### config.mk
export PLATFORM = asap7
export DESIGN_NAME = demux32_1to2_stream
export DESIGN_NICKNAME = d
export VERILOG_FILES = /design/src/rtl/demux_pkg.sv /design/src/rtl/fifo2.sv /design/src/rtl/demux32_1to2_stream.sv
export SDC_FILE = /design/constraint.sdc
export NUM_CORES = 1
export LEC_CHECK = 0
export ABC_AREA = 1
export BUFFER_PORTS_ARGS = -buffer_cell BUFx2_ASAP7_75t_R
export CAP_MARGIN = 20
export CORE_MARGIN = 1
export CORE_UTILIZATION = 55
export CORNER = WC
export CTS_BUF_LIST = BUFx2_ASAP7_75t_R
export DETAILED_ROUTE_END_ITERATION = 16
export GPL_TIMING_DRIVEN = 0
export PLACE_DENSITY = 0.84
export SYNTH_ARGS = -nofsm -noshare
export SYNTH_HDL_FRONTEND = slang
export SYNTH_HIERARCHICAL = 1
export SYNTH_MINIMUM_KEEP_SIZE = 0
export SYNTH_SLANG_ARGS = --single-unit
### constraint.sdc
# times in ps, capacitances in fF
create_clock -name clk -period 680 [get_ports clk]
set_clock_uncertainty 10 [all_clocks]
set_input_delay 68 -clock clk [delete_from_list [all_inputs] [get_ports clk]]
set_output_delay 68 -clock clk [all_outputs]
set_load 10 [all_outputs]
### src/rtl/demux_pkg.sv
`default_nettype none
// ============================================================================
// Module      : demux_pkg
// Description : Shared types and defaults for the 1-to-2 stream demultiplexer.
//               Holds the default widths, the per-port buffer depth, the word
//               type and the buffer occupancy encoding.
// Revision    : 1.0 - initial release
// ============================================================================
package demux_pkg;

    localparam int WIDTH_DEFAULT = 32;
    localparam int CNT_W_DEFAULT = 16;
    localparam int BUF_DEPTH     = 2;

    typedef logic [WIDTH_DEFAULT-1:0] word_t;

    // Occupancy of a per-port buffer; the encoding equals the word count.
    typedef enum logic [1:0] {
        OCC_EMPTY = 2'd0,
        OCC_ONE   = 2'd1,
        OCC_FULL  = 2'd2
    } occ_t;

endpackage
`default_nettype wire

### src/rtl/fifo2.sv
`default_nettype none
// ============================================================================
// Module      : fifo2
// Description : Two-entry register FIFO. The head word always lives in
//               r_mem0, so the head output is a plain register with no read
//               mux. A push into a full FIFO and a pop from an empty FIFO are
//               ignored.
// Ports       : clk, rst_n      - clock, asynchronous active-low reset
//               push, din      - write request and word
//               pop            - remove the head word
//               full, empty    - occupancy flags
//               head           - oldest stored word (0 after reset)
// Revision    : 1.0 - initial release
// ============================================================================
module fifo2
    import demux_pkg::*;
#(
    parameter int WIDTH = WIDTH_DEFAULT
) (
    input  logic             clk,
    input  logic             rst_n,
    input  logic             push,
    input  logic             pop,
    input  logic [WIDTH-1:0] din,
    output logic             full,
    output logic             empty,
    output logic [WIDTH-1:0] head
);

    occ_t             r_occ;
    occ_t             w_occ_nxt;
    logic [WIDTH-1:0] r_mem0;
    logic [WIDTH-1:0] r_mem1;
    logic             w_push;
    logic             w_pop;

    assign w_push = push && (r_occ != OCC_FULL);
    assign w_pop  = pop  && (r_occ != OCC_EMPTY);

    always_ff @(posedge clk or negedge rst_n) begin
        if (!rst_n) begin
            r_occ <= OCC_EMPTY;
        end else begin
            r_occ <= w_occ_nxt;
        end
    end

    always_comb begin
        w_occ_nxt = r_occ;
        case (r_occ)
            OCC_EMPTY: begin
                if (w_push) begin
                    w_occ_nxt = OCC_ONE;
                end
            end
            OCC_ONE: begin
                if (w_push && !w_pop) begin
                    w_occ_nxt = OCC_FULL;
                end else if (w_pop && !w_push) begin
                    w_occ_nxt = OCC_EMPTY;
                end
            end
            OCC_FULL: begin
                if (w_pop) begin
                    w_occ_nxt = OCC_ONE;
                end
            end
            default: w_occ_nxt = OCC_EMPTY;
        endcase
    end

    // Storage: pops shift the second entry forward; a push lands in the
    // first free slot. Push+pop in ONE replaces the head directly.
    always_ff @(posedge clk or negedge rst_n) begin
        if (!rst_n) begin
            r_mem0 <= '0;
            r_mem1 <= '0;
        end else if (w_pop) begin
            if (r_occ == OCC_FULL) begin
                r_mem0 <= r_mem1;
            end else if (w_push) begin
                r_mem0 <= din;
            end
        end else if (w_push) begin
            if (r_occ == OCC_EMPTY) begin
                r_mem0 <= din;
            end else begin
                r_mem1 <= din;
            end
        end
    end

    assign full  = (r_occ == OCC_FULL);
    assign empty = (r_occ == OCC_EMPTY);
    assign head  = r_mem0;

endmodule
`default_nettype wire

### src/rtl/demux32_1to2_stream.sv
`default_nettype none
// ============================================================================
// Module      : demux32_1to2_stream
// Description : Registered 1-to-2 stream demultiplexer. Each word accepted on
//               the input is routed by in_sel into one of two independent
//               2-entry FIFOs, so a stalled port never blocks the other.
//               Saturating per-port counters record delivered words.
// Ports       : clk, rst_n                 - clock, async active-low reset
//               in_valid/in_ready/in_data  - input stream
//               in_sel                     - destination port (0 or 1)
//               outN_valid/ready/data      - output streams, N = 0, 1
//               cnt0, cnt1                 - words delivered per port
// Revision    : 1.0 - initial release
// ============================================================================
module demux32_1to2_stream
    import demux_pkg::*;
#(
    parameter int WIDTH = WIDTH_DEFAULT,
    parameter int CNT_W = CNT_W_DEFAULT
) (
    input  logic             clk,
    input  logic             rst_n,
    input  logic             in_valid,
    output logic             in_ready,
    input  logic [WIDTH-1:0] in_data,
    input  logic             in_sel,
    output logic             out0_valid,
    input  logic             out0_ready,
    output logic [WIDTH-1:0] out0_data,
    output logic             out1_valid,
    input  logic             out1_ready,
    output logic [WIDTH-1:0] out1_data,
    output logic [CNT_W-1:0] cnt0,
    output logic [CNT_W-1:0] cnt1
);

    localparam logic [CNT_W-1:0] c_cnt_one = {{(CNT_W-1){1'b0}}, 1'b1};

    logic [1:0] w_push;
    logic [1:0] w_pop;
    logic [1:0] w_full;
    logic [1:0] w_empty;
    logic [1:0] w_out_ready;

    assign w_out_ready = {out1_ready, out0_ready};

    // Ready depends only on the addressed buffer, never on downstream ready.
    assign in_ready = !w_full[in_sel];

    generate
        for (genvar p = 0; p < 2; p++) begin : g_port
            logic [WIDTH-1:0] w_head;
            logic [CNT_W-1:0] r_cnt;

            assign w_push[p] = in_valid && in_ready && (in_sel == 1'(p));
            assign w_pop[p]  = !w_empty[p] && w_out_ready[p];

            fifo2 #(
                .WIDTH (WIDTH)
            ) u_fifo (
                .clk   (clk),
                .rst_n (rst_n),
                .push  (w_push[p]),
                .pop   (w_pop[p]),
                .din   (in_data),
                .full  (w_full[p]),
                .empty (w_empty[p]),
                .head  (w_head)
            );

            // Saturates at all-ones so a long run never wraps to zero.
            always_ff @(posedge clk or negedge rst_n) begin
                if (!rst_n) begin
                    r_cnt <= '0;
                end else if (w_pop[p] && (r_cnt != '1)) begin
                    r_cnt <= r_cnt + c_cnt_one;
                end
            end
        end
    endgenerate

    assign out0_valid = !w_empty[0];
    assign out1_valid = !w_empty[1];
    assign out0_data  = g_port[0].w_head;
    assign out1_data  = g_port[1].w_head;
    assign cnt0       = g_port[0].r_cnt;
    assign cnt1       = g_port[1].r_cnt;

endmodule
`default_nettype wire

== After elaboration in Yosys (flattened, before gate mapping) ==
Cells that the tools add are included.

* Add/subtract/negate cells: 2
* Magnitude comparators: 1
* Eq/ne operators: 14
* Muxes and demuxes: 22
* Bitwise operators: 5
* Reduce and logical (&&, ||, !) cells: 38

{| class="wikitable"
|+ Operators by type and width
! kind !! count
|-
| two-way mux 32 bit || 10
|-
| adder 16 x 1 -> 16 bit, second input constant || 2
|-
| != test 16 bit, second input constant || 2
|-
| AND reduction 3 bit || 6
|-
| two-way mux 2 bit || 8
|-
| nonzero test 2 bit || 8
|-
| logical AND 1 bit || 15
|-
| != test 2 bit, second input constant || 6
|-
| case mux 2 bit (3 select lines) || 2
|-
| logical NOT 1 bit || 7
|-
| != test 3 x 1 -> 1 bit, second input constant || 2
|-
| inverter 1 bit || 5
|-
| equality test 2 x 1 -> 1 bit, second input constant || 2
|-
| equality test 2 bit, second input constant || 2
|-
| logical NOT 2 bit || 2
|-
| < comparator 1 x 2 -> 1 bit, second input constant || 1
|-
| two-way mux 1 bit || 2
|}

* Register bits: 164
* Word-level logic and storage cells: 90

== Longest topological paths before layout ==
Gate-level depths: netlist of the first run.

* Depth in word-level cells: 12
* Depth in mapped cells: 12
* Mapped depth without buffers: 8

== Hierarchy ==
The synthesis of the first run kept the hierarchy.

{| class="wikitable"
|+ Modules (own cells, without submodules)
! module !! times used !! cells each !! area an instance (um^2) !! seq. area each (um^2)
|-
| fifo2 || 2 || 398 || 57.212 || 25.019
|-
| demux32_1to2_stream || 1 || 252 || 32.907 || 12.131
|}

== Worst setup path after synthesis of the first run ==
Ideal clock, no wire load.

* Path kind: register to register
* From: register g_port[1].u_fifo.r_occ[1]
* To: register g_port[1].u_fifo.r_mem0[0]
* Arrival: 599.1 ps
* Slack: 33.3 ps
* Cell stages (with the launch flop): 12
* Buffers on the path: 3
* Clock period less this slack: 646.7 ps
* Cell sequence: DFFASRHQNx1 > AND2x2 > INVx1 > NAND2x1 > INVx1 > BUFx6f > AOI21x1 > BUFx3 > NOR2x2 > BUFx12f > OAI21x1 > NAND2x2

* Elaborated cells on any way between the ends: 19

{| class="wikitable"
|+ RTL lines
! what !! RTL line !! RTL
|-
| start: declaration || fifo2.sv:30 || <nowiki>occ_t r_occ;</nowiki>
|-
| start signal: assignment || fifo2.sv:44 || <nowiki>r_occ <= w_occ_nxt;</nowiki>
|-
| logical NOT 2 bit * || fifo2.sv:94 || <nowiki>assign empty = (r_occ == OCC_EMPTY);</nowiki>
|-
| via w_empty[1] || demux32_1to2_stream.sv:42 || <nowiki>logic [1:0] w_empty;</nowiki>
|-
| logical NOT 1 bit * || n/a ||
|-
| via out1_valid || demux32_1to2_stream.sv:30 || <nowiki>output logic out1_valid,</nowiki>
|-
| logical AND 1 bit * || demux32_1to2_stream.sv:56 || <nowiki>assign w_pop[p] = !w_empty[p] && w_out_ready[p];</nowiki>
|-
| via w_pop[1] || demux32_1to2_stream.sv:40 || <nowiki>logic [1:0] w_pop;</nowiki>
|-
| logical AND 1 bit * || fifo2.sv:38 || <nowiki>assign w_pop = pop && (r_occ != OCC_EMPTY);</nowiki>
|-
| nonzero test 2 bit (no line) || n/a ||
|-
| AND reduction 3 bit (no line) || n/a ||
|-
| end signal: assignment || fifo2.sv:80 || <nowiki>r_mem0 <= r_mem1;</nowiki>
|-
| end signal: assignment || fifo2.sv:82 || <nowiki>r_mem0 <= din;</nowiki>
|-
| end signal: assignment || fifo2.sv:86 || <nowiki>r_mem0 <= din;</nowiki>
|-
| end: declaration || fifo2.sv:32 || <nowiki>logic [WIDTH-1:0] r_mem0;</nowiki>
|}

Mark *: on every way through the listed nets, which the timed path passes. The rest lies on a longest branch. The select of a mux whose other input is x is not followed.
A chain may end at the register's enable or synchronous reset.

== Worst setup path after layout of the first run ==
* From: register g_port[1].u_fifo.r_occ[1]
* To: register g_port[1].u_fifo.r_mem0[0]

* Longest elaborated chain between the ends: 9
* Elaborated cells on any way between the ends: 19

{| class="wikitable"
|+ Ends and longest elaborated chain
! what !! RTL line !! RTL
|-
| equality test 2 bit * || fifo2.sv:93 || <nowiki>assign full = (r_occ == OCC_FULL);</nowiki>
|-
| via w_full[1] || demux32_1to2_stream.sv:41 || <nowiki>logic [1:0] w_full;</nowiki>
|-
| two-way mux 1 bit (implied by the code) * (2 in a row) || demux32_1to2_stream.sv:48 || <nowiki>assign in_ready = !w_full[in_sel];</nowiki>
|-
| logical NOT 1 bit * || demux32_1to2_stream.sv:48 ||
|-
| logical AND 1 bit * (2 in a row) || demux32_1to2_stream.sv:55 || <nowiki>assign w_push[p] = in_valid && in_ready && (in_sel == 1'(p));</nowiki>
|-
| via w_push[1] || demux32_1to2_stream.sv:39 || <nowiki>logic [1:0] w_push;</nowiki>
|-
| logical AND 1 bit * || fifo2.sv:37 || <nowiki>assign w_push = push && (r_occ != OCC_FULL);</nowiki>
|-
| nonzero test 2 bit (no line) || n/a ||
|-
| AND reduction 3 bit (no line) * || n/a ||
|}

Marked as above.

==> run metrics, run 1 <==
area occupied by multi-input gates approximately 70 um^2; All-Layer GR Usage 0.106; Worst-Margin Slew about 250 ps; postcts setup bufs 0; Buffers on Ports 136; vias 10200; Top Ports 137; Congestion Overflow GR 0; M4 WL post-DR 303 um; H-tree levels 4; M2 Wirelength 1060 um; Final #Nets between 1500 and 2000; number of synthesized register bits 164; Combinational Power Share 0.596; Slew Viols, Final 0; final setup vio count 0; Via density 6.35; Synth Instances 1048; Critical Path Source Type flip-flop; Initial Util 0.558; synthesized area per cell 0.141 um^2; CTS resizes 0; Pre-antenna DRT Iters 4; latest clock arrival within the worst-skew pair roughly 140 ps; max cap viols 0; die area 337 um^2; sequential cell fraction of total power 0.316; antenna-violating nets left 0; Final Cell Area 179 um^2; Slew headroom 0.214; routed len/inst between 1.5 and 2 um; Critical Path AT 720 ps; fillers 1393; Critical Path RT 775 ps; status finished, final reports clean; Critical Path Fanout Max 10; Antenna Cells 0; clock network power share 0.087; power density cells 7410 nW/um^2; core footprint 264 um^2; hold crit path type input port to flip-flop; first-pass GRT wire length 4740 um; clock buffer depth 2; Cell Rows 60; Placement Cell Area about 170 um^2; DRC Markers 0; top cell type's share of synthesized area 0.422; maximum VDD drop 4330 uV; CP Capture Type flip-flop; Yosys cell types 29; crit path kind flip-flop to flip-flop; proportion of layout cells with a drive suffix above 1 0.308; DP Wirelength 2120 um; main area contributors after synthesis DFFASRHQNx1, OAI21x1, NOR2x1, AOI21x1, NAND2x2; register area between 60 and 70 um^2; Static Leak 1720 nW; register area share after synthesis 0.422; CTS sink count 164; Post-Syn Area 147 um^2; vias in the first global route 9566; Syn. warnings 34; switching power 0.000683 W; RSZ-0062 raised after global routing no; Starting DRT DRC Count 204; fin util 0.679; internal power 0.000645 W; Setup TNS 0 ps; die height 18.4 um; M3 WL approximately 1500 um; sw frac 0.514; gpl congestion between 0.5 and 0.6; commonest non-fill, non-tap cells in the layout BUFx2, NOR2x1, INVx1; highest clock rate between 1500 and 2000 MHz; area delta synth->final 21.8%; Synth area leader DFFASRHQNx1; Reg clk slew, reported paths approximately 75 ps; Total Wirelength a little under 3000 um; number of CTS-inserted buffers 17; post-layout minimum cycle time 626 ps; root buffer selected by CTS BUFx2; largest net degree at the start of global routing 73; final cycle utilization of the critical path 0.920; commonest non-fill, non-tap cell in the layout BUFx2; CTS tree built; Die X approximately 18 um; endpoints failing hold 0
-- through the flow --
step	total power [W]	setup slack, ps	cells	hold WS [ps]
2_1_floorplan	0.00108	33.3	1209	29.8
3_3_place_gp	0.00120	75.7	1465	81.0
3_5_place_dp	0.00120	72.2	1467	71.1
4_1_cts	0.00133	55.3	1603	0.182
5_1_grt	0.00137	28.4	1610	0.147
6_report	0.00133	54.2	1610	13.2
-- final timing paths --
path	from	endpoint	slack, ps	depth (start not counted)
min in group asynchronous	rst_n	cnt1[2]	28	4
worst max register to register	g_port[1].u_fifo/r_occ[1]	g_port[1].u_fifo/head[0]	54	9
worst min-delay path	out1_ready	cnt1[4]	13	6
worst min register to register	cnt1[15]	cnt1[15]	78	1
max in group asynchronous	rst_n	g_port[0].u_fifo/r_mem1[13]	364	6
worst max-delay path	g_port[1].u_fifo/r_occ[1]	g_port[1].u_fifo/head[0]	54	9
-- what timing repair did --
item | 4_1_cts | 5_1_grt
hold buffers | 104 | 7
hold endpoints to repair | 224 | 12
setup endpoints to repair | 0 | 0
-- registers in the layout, indices dropped and copies added (netlist names) --
name and count:
cnt1 16, cnt0 16, g_port.u_fifo/r_mem1 64, g_port.u_fifo/head 64, g_port.u_fifo/r_occ 4
-- worst max-delay path, cell delays in order, from the launching register on --
cell and delay, ps:
DFFASRHQNx1 147, NOR2x2 61, BUFx2 72, INVx1 36, AND3x1 61, AOI21x1 49, NOR2x2 63, BUFx12f 50
OAI21x1 25, NAND2x2 17
-- logic make-up after synthesis --
logic type	after synthesis	synth area share
compound gates	293	0.219
xor+xnor	21	0.0229
fa+ha+maj	2	0.00178
buf+inv	237	0.103
flops	164	0.422
other cells	3	0.000891
simple gates	328	0.231
-- cell type report --
type / instances / area share
inverters: 178 / 0.0448
flip-flops and latches: 164 / 0.346
multi-input cells: 644 / 0.389
tie cells: 164 / 0.0400
repair buffers: 249 / 0.106
clock buffers: 17 / 0.00691
plain buffers: 59 / 0.0397
clock inverters: 15 / 0.00748
well taps: 120 / 0.0195
-- Yosys cell counts --
cell	instances
OA21x2	2
INVx4	2
INVx1	168
BUFx12f	12
NOR2x2	7
BUFx3	8
OR2x2	2
DFFASRHQNx1	164
MAJx2	2
AND3x1	3
XNOR2x2	2
TIEHIx1	3
OAI21x1	142
NAND2x1	52
OA211x2	2
NAND3x2	2
NAND3x1	6
AND2x2	10
INVx5	1
INVx2	7
AO21x1	67
NOR2x1	176
NAND2x2	61
BUFx2	33
AOI21x1	80
NOR3x1	7
XOR2x2	19
BUFx6f	6
AND4x1	2
-- metal layers --
metal  track usage  part of all wire
M5          0.0235             0.027
M2           0.257              0.37
M6               0                 0
M7               0                 0
M4          0.0262              0.10
M3           0.213              0.50
-- power by group through the flow --
stage                     Clock (W)  Sequential, W  Combinational [W]
after floorplan                   0       0.000419           0.000666
after global placement            0       0.000427           0.000769
after detailed placement          0       0.000427           0.000778
after CTS                  0.000117       0.000420           0.000794
after global routing       0.000123       0.000427           0.000824
final                      0.000116       0.000421           0.000793
(Power assumes the default switching activity.)
==> inputs of run 2 (changes only) <==
ABC_AREA = not set   (was 1)
CAP_MARGIN = 10   (was 20)
PLACE_DENSITY = 0.89   (was 0.84)
==> run 2 against run 1 <==
Effect of this change:
- first-iteration DRC count fell by 8.8%
- count of clock-buffer cells in the layout grew 1
- core utilization increased by 1.9 points
- critical path type unchanged
- critical endpoint is now g_port[1].u_fifo/r_mem1[11]
==> run metrics, run 2 <==
CTS sink count 164 (unchanged); largest net degree at the start of global routing 74 (+1.4%); register area share after synthesis 0.459 (+0.0367); ys flop type DFFASRHQNx1; first-pass GRT wire length 4640 um (-2.1%); Critical Path Source Type flip-flop; Static Leak 1620 nW (-5.7%); H-tree levels 4 (unchanged); Antenna Cells 0 (unchanged); asr flop ratio synth 1.00 (unchanged); Hold Crit Start out1_ready; maximum VDD drop 3840 uV (-11%); Buffers on Ports 136 (unchanged); synthesized area per cell 0.131 um^2 (-7.1%); root buffer selected by CTS BUFx2; die height 17.7 um (-3.6%); Final #Nets 1502 (-0.86%); dpl cells 1451 (-1.1%); crit path kind flip-flop to flip-flop; proportion of layout cells with a drive suffix above 1 0.345 (+0.0372); Worst-Margin Slew 244 ps (-7.38 ps); Critical Path Fanout Max 10 (unchanged); number of synthesized register bits 164 (unchanged); postcts setup bufs 0 (unchanged); die area 313 um^2 (-7.1%); Die X 17.7 um (-3.6%); total power 0.00134 W (+0.43%); fin cells 1591 (-1.2%); Slew headroom 0.237 (+0.0231); M4 WL post-DR 385 um (+27%); CTS tree built; vias 10100 (-1.5%); Congestion Overflow GR 0 (unchanged); core footprint 241 um^2 (-8.8%); highest clock rate 1550 MHz (-3.1%); fillers 1219 (-12%); antenna-violating nets left 0 (unchanged); M3 WL 1520 um (+4.6%); top cell type's share of synthesized area 0.459 (+0.0367); gpl congestion 0.560 (-1.7%); Starting DRT DRC Count 186 (-8.8%); Synth Instances 1038 (-0.95%); post-layout minimum cycle time 646 ps (+20.2 ps); max cap viols 0 (unchanged); routed len/inst 1.85 um (+2.9%); Setup TNS 0 ps (unchanged); hold slack 12.1 ps (-1.12 ps); DRC Markers 0 (unchanged); Top Ports 137 (unchanged); cell with the most instances after synthesis INVx1; Critical Path AT 747 ps (+26 ps); Critical Path RT 781 ps (+6 ps); area delta synth->final 24.2%; Yosys cell types 31 (+6.9%); final setup vio count 0 (unchanged); main area contributors after synthesis DFFASRHQNx1, AO21x1, INVx1, BUFx6f, OA211x2; Pre-antenna DRT Iters 4 (unchanged); endpoints failing hold 0 (unchanged); CP Capture Type flip-flop; power density cells 7930 nW/um^2 (+7.1%); status finished, final reports clean; Reg clk slew, reported paths 72 ps (-3 ps); vias in the first global route 9436 (-1.4%); commonest non-fill, non-tap cells in the layout BUFx2, INVx1, DFFASRHQNx1, TIEHIx1, AO21x1; commonest non-fill, non-tap cell in the layout BUFx2; final cycle utilization of the critical path 0.950 (+0.0297); Post-Syn Area 136 um^2 (-8.0%); Total Wirelength 2940 um (+1.7%); Synth area leader DFFASRHQNx1; latest clock arrival within the worst-skew pair 139 ps (+4 ps); M2 Wirelength 972 um (-8.2%); RSZ-0062 raised after global routing no; hold crit path type input port to flip-flop; number of CTS-inserted buffers 17 (unchanged); Critical R2R Launch g_port[1].u_fifo/r_occ[1]; Via density 6.33 (-0.29%); Cell Rows 57 (-5.0%); Post-synth top cells INVx1, DFFASRHQNx1, AO21x1; Syn. warnings 34 (unchanged); Slew Viols, Final 0 (unchanged); clock buffer depth 2 (unchanged); DP Wirelength 2050 um (-3.2%); critical path launch point g_port[1].u_fifo/r_occ[1]; Initial Util 0.562 (+0.00470); All-Layer GR Usage 0.113 (+0.00734)
-- run 2: cell count changes after synthesis, moves of 19 or more --
cell	before	now
OR3x1	0	80
BUFx6f	6	68
AOI21x1	80	4
NAND2x1	52	74
OAI21x1	142	8
NOR2x1	176	68
INVx1	168	244
XOR2x2	19	0
OA211x2	2	64
AO21x1	67	134
NAND2x2	61	0
-- run 2: final timing paths --
| kind | cells past startpoint | slack (ps) | to |
|---|---|---|---|
| worst max register to register | 14 | 34 | g_port[1].u_fifo/r_mem1[11] |
| max in group asynchronous | 6 | 501 | g_port[0].u_fifo/head[11] |
| worst min register to register | 1 | 76 | cnt0[15] |
| worst max-delay path | 14 | 34 | g_port[1].u_fifo/r_mem1[11] |
| worst min-delay path | 5 | 12 | cnt1[12] |
| min in group asynchronous | 6 | 25 | g_port[0].u_fifo/r_mem1[18] |
-- run 2: layer usage --
layer / share of wire / vias to the layer above / track usage
M1: - / 3858 / -
M2: 0.33 / 5387 / 0.249
M3: 0.52 / 740 / 0.242
M4: 0.13 / 86 / 0.0378
M5: 0.023 / 0 / 0.0225
M6: 0 / 0 / 0
M7: 0 / - / 0
-- run 2: repair_timing --
item | CTS | global route
hold endpoints to repair | 230 | 43
hold buffers | 86 | 22
setup endpoints to repair | 0 | 63
resized for setup | 0 | 2
-- run 2: kinds of logic (layout without fill, tap and decap cells) --
logic type	count (synthesis)	after routing	synth area share
other	3	164	0.000968
AOI/OAI and AO/OA	223	223	0.163
buffers and inverters	367	645	0.183
xor gates and xnor gates	15	15	0.0180
and+or+nand+nor	266	266	0.177
DFF	164	164	0.459
-- run 2: area by class of cell --
type                    instances  area, um^2  share of cell area
tie cells                     164        7.17              0.0426
flip-flops and latches        164        62.2               0.369
multi-input cells             504        48.5               0.288
well taps                     114        3.32              0.0198
clock inverters                14        2.29              0.0136
inverters                     246        10.8              0.0643
clock buffers                  18        1.31             0.00780
plain buffers                 121        14.0              0.0829
repair buffers                246        18.8               0.111
-- run 2: where the power goes --
| group | leakage, nW | switching, W | internal (W) |
|---|---|---|---|
| logic | 1160 | 0.000453 | 0.000340 |
| clock network | 41.6 | 0.0000903 | 0.0000332 |
| registers | 413 | 0.0000544 | 0.000364 |
-- run 2: critical path, stage by stage, from the launching register on --
cell and delay [ps]:
DFFASRHQNx1 108, BUFx6f 42, NAND2x1 45, BUFx2 68, INVx1 22, INVx1 22, NAND2x1 32, INVx2 36
INVx1 24, AND3x1 28, BUFx3 45, BUFx3 58, NOR2x1 21, AO21x1 27, BUFx2 27
-- run 2: through the flow --
step	area [um^2]	setup slack, ps	util
CTS	167	13.6	0.692
global route	168	13.5	0.698
finish	168	34.0	0.698
global placement	156	25.3	0.647
detailed placement	157	22.1	0.651
floorplan	143	12.9	-
==> inputs of run 3 (changes only) <==
REMOVE_ABC_BUFFERS = 1   (was not set)
==> run 3 against run 2 <==
Effect of this change:
- die area did not move
- cell area fell by 3.2%
- sequential share of layout area rose by 1.2 points
- worst hold slack improved by 3.1 ps
- sequential power barely moved
- global-route usage barely moved
- sequential cell count did not move
- count of clock-buffer cells in the layout fell by 1
- cell count fell by 2.8%
- core utilization fell by 2.2 points
==> run metrics, run 3 (synthesis results as in run 2) <==
latest clock arrival within the worst-skew pair 138 ps (about the same); Top Ports 137 (unchanged); register area 62.2 um^2 (unchanged); sw frac 0.466 (+0.0187); Total Wirelength 2940 um (unchanged); number of CTS-inserted buffers 17 (unchanged); clock network power share 0.094 (about the same); max cap viols 0 (unchanged); DP Wirelength 2080 um (+1.4%); CTS sink count 164 (unchanged); Cell Rows 57 (unchanged); Critical Path Fanout Max 11 (+1); H-tree levels 4 (unchanged); power density cells 7630 nW/um^2 (-3.8%); Critical Path AT 758 ps (+11 ps); final setup vio count 0 (unchanged); crit path kind flip-flop to flip-flop; All-Layer GR Usage 0.113 (-0.000458); CTS tree built; CP max-delay cell DFFASRHQNx1; internal power 0.000662 W (-10%); highest clock rate 1520 MHz (-1.8%); core footprint 241 um^2 (unchanged); Static Leak 1580 nW (-2.3%); slowest stage delay, CP 109 ps (about the same); final cycle utilization of the critical path 0.968 (+0.0179); endpoints failing hold 0 (unchanged); RSZ-0062 raised after global routing no; commonest non-fill, non-tap cells in the layout BUFx2, INVx1, DFFASRHQNx1, TIEHIx1, AO21x1; antenna-violating nets left 0 (unchanged); die height 17.7 um (unchanged); vias 10100 (+0.74%); CP Capture Type flip-flop; Congestion Overflow GR 0 (unchanged); Critical Path Source Type flip-flop; Antenna Cells 0 (unchanged); routed len/inst 1.90 um (+2.8%); die area 313 um^2 (unchanged); first-pass GRT wire length 4670 um (+0.54%); Critical Path RT 780 ps (about the same); switching power 0.000579 W (-3.0%); Pre-antenna DRT Iters 4 (unchanged); Starting DRT DRC Count 244 (+31%); proportion of layout cells with a drive suffix above 1 0.327 (-0.0187); area delta synth->final 20.2%; gpl congestion 0.536 (-4.3%); area occupied by multi-input gates 48.6 um^2 (+0.15%); status finished, final reports clean; Initial Util 0.562 (unchanged); vias in the first global route 9623 (+2.0%); Placement Cell Area 150 um^2 (-4.2%); Slew headroom 0.349 (+0.112); Combinational Power Share 0.568 (-0.026); Final #Nets 1458 (-2.9%); Slew Viols, Final 0 (unchanged); Worst-Margin Slew 208 ps (-35.8 ps); DRC Markers 0 (unchanged); clock buffer depth 2 (unchanged); post-layout minimum cycle time 658 ps (+12.1 ps); largest net degree at the start of global routing 65 (-12%); maximum VDD drop 3930 uV (+2.4%); root buffer selected by CTS BUFx2; commonest non-fill, non-tap cell in the layout BUFx2; Die X 17.7 um (unchanged); sequential cell fraction of total power 0.338 (+0.025); most frequent CP cell BUFx6f; Reg clk slew, reported paths 75 ps (+3 ps); Buffers on Ports 136 (unchanged); hold slack 15.2 ps (+3.11 ps); critical-path cell list BUFx6f -> NAND2x2 -> BUFx6f -> INVx1 -> INVx1 -> NAND2x1 -> INVx2 -> INVx1 -> AND3x1 -> BUFx6f -> BUFx6f -> BUFx6f -> AO21x1 -> BUFx2; fillers 1097 (-10%); Final Cell Area 163 um^2 (-3.2%); Via density 6.56 (+3.6%); hold crit path type input port to flip-flop
[run 3: through the flow]
stage	worst slack, ps	power, W	util	TNS, ps	std cells
after floorplan	-467	0.000927	-	-45363	1078
after global placement	-689	0.00105	0.589	-76512	1328
after detailed placement	-62.3	0.00109	0.623	-1453	1380
after CTS	6.13	0.00124	0.671	0	1532
after global routing	1.13	0.00128	0.676	0	1547
final	21.9	0.00124	0.676	0	1547
[run 3: path summary, 6_finish.rpt]
check                                     startpoint                    endpoint  slack, ps  cells past startpoint
max                        g_port[1].u_fifo/r_occ[1]  g_port[1].u_fifo/r_mem1[6]         22                     14
min reg2reg                                 cnt0[14]                    cnt0[15]         77                      1
max reg2reg                g_port[1].u_fifo/r_occ[1]  g_port[1].u_fifo/r_mem1[6]         22                     14
min                                       out1_ready                    cnt1[12]         15                      5
min in group asynchronous                      rst_n   g_port[1].u_fifo/head[11]         26                      6
max in group asynchronous                      rst_n                     cnt0[6]        538                      6
[run 3: layer usage]
metal / part of all wire / track usage / wire (um)
M5: 0.030 / 0.0268 / 87
M3: 0.53 / 0.245 / 1550
M6: 0 / 0 / 0
M7: 0 / 0 / 0
M4: 0.13 / 0.0364 / 388
M2: 0.31 / 0.241 / 918
[run 3: area by class of cell]
cell class | instances | share of cell area
Timing Repair Buffer | 323 | 0.173
Clock inverter | 15 | 0.00940
Inverter | 246 | 0.0664
Tie cell | 164 | 0.0440
Sequential cell | 164 | 0.382
Clock buffer | 17 | 0.00761
Tap cell | 114 | 0.0204
Multi-Input combinational cell | 504 | 0.298
[run 3: timing repair]
action	CTS	global route
endpoints found under the hold margin	131	22
endpoints found under the setup margin	57	28
hold buffers	118	13
setup buffers	2	2
[run 3: power groups by stage]
stage / combinational, W / clock [W] / sequential, W
5_1_grt: 0.000731 / 0.000124 / 0.000426
3_3_place_gp: 0.000607 / 0 / 0.000439
2_1_floorplan: 0.000499 / 0 / 0.000428
3_5_place_dp: 0.000665 / 0 / 0.000429
4_1_cts: 0.000700 / 0.000117 / 0.000420
6_report: 0.000706 / 0.000116 / 0.000421
[run 3: critical path: cells and delay by family (launching register included)]
kind            cells  cell delay [ps]
flops               1              109
compound gates      1               33
simple gates        3              138
buf+inv            10              330
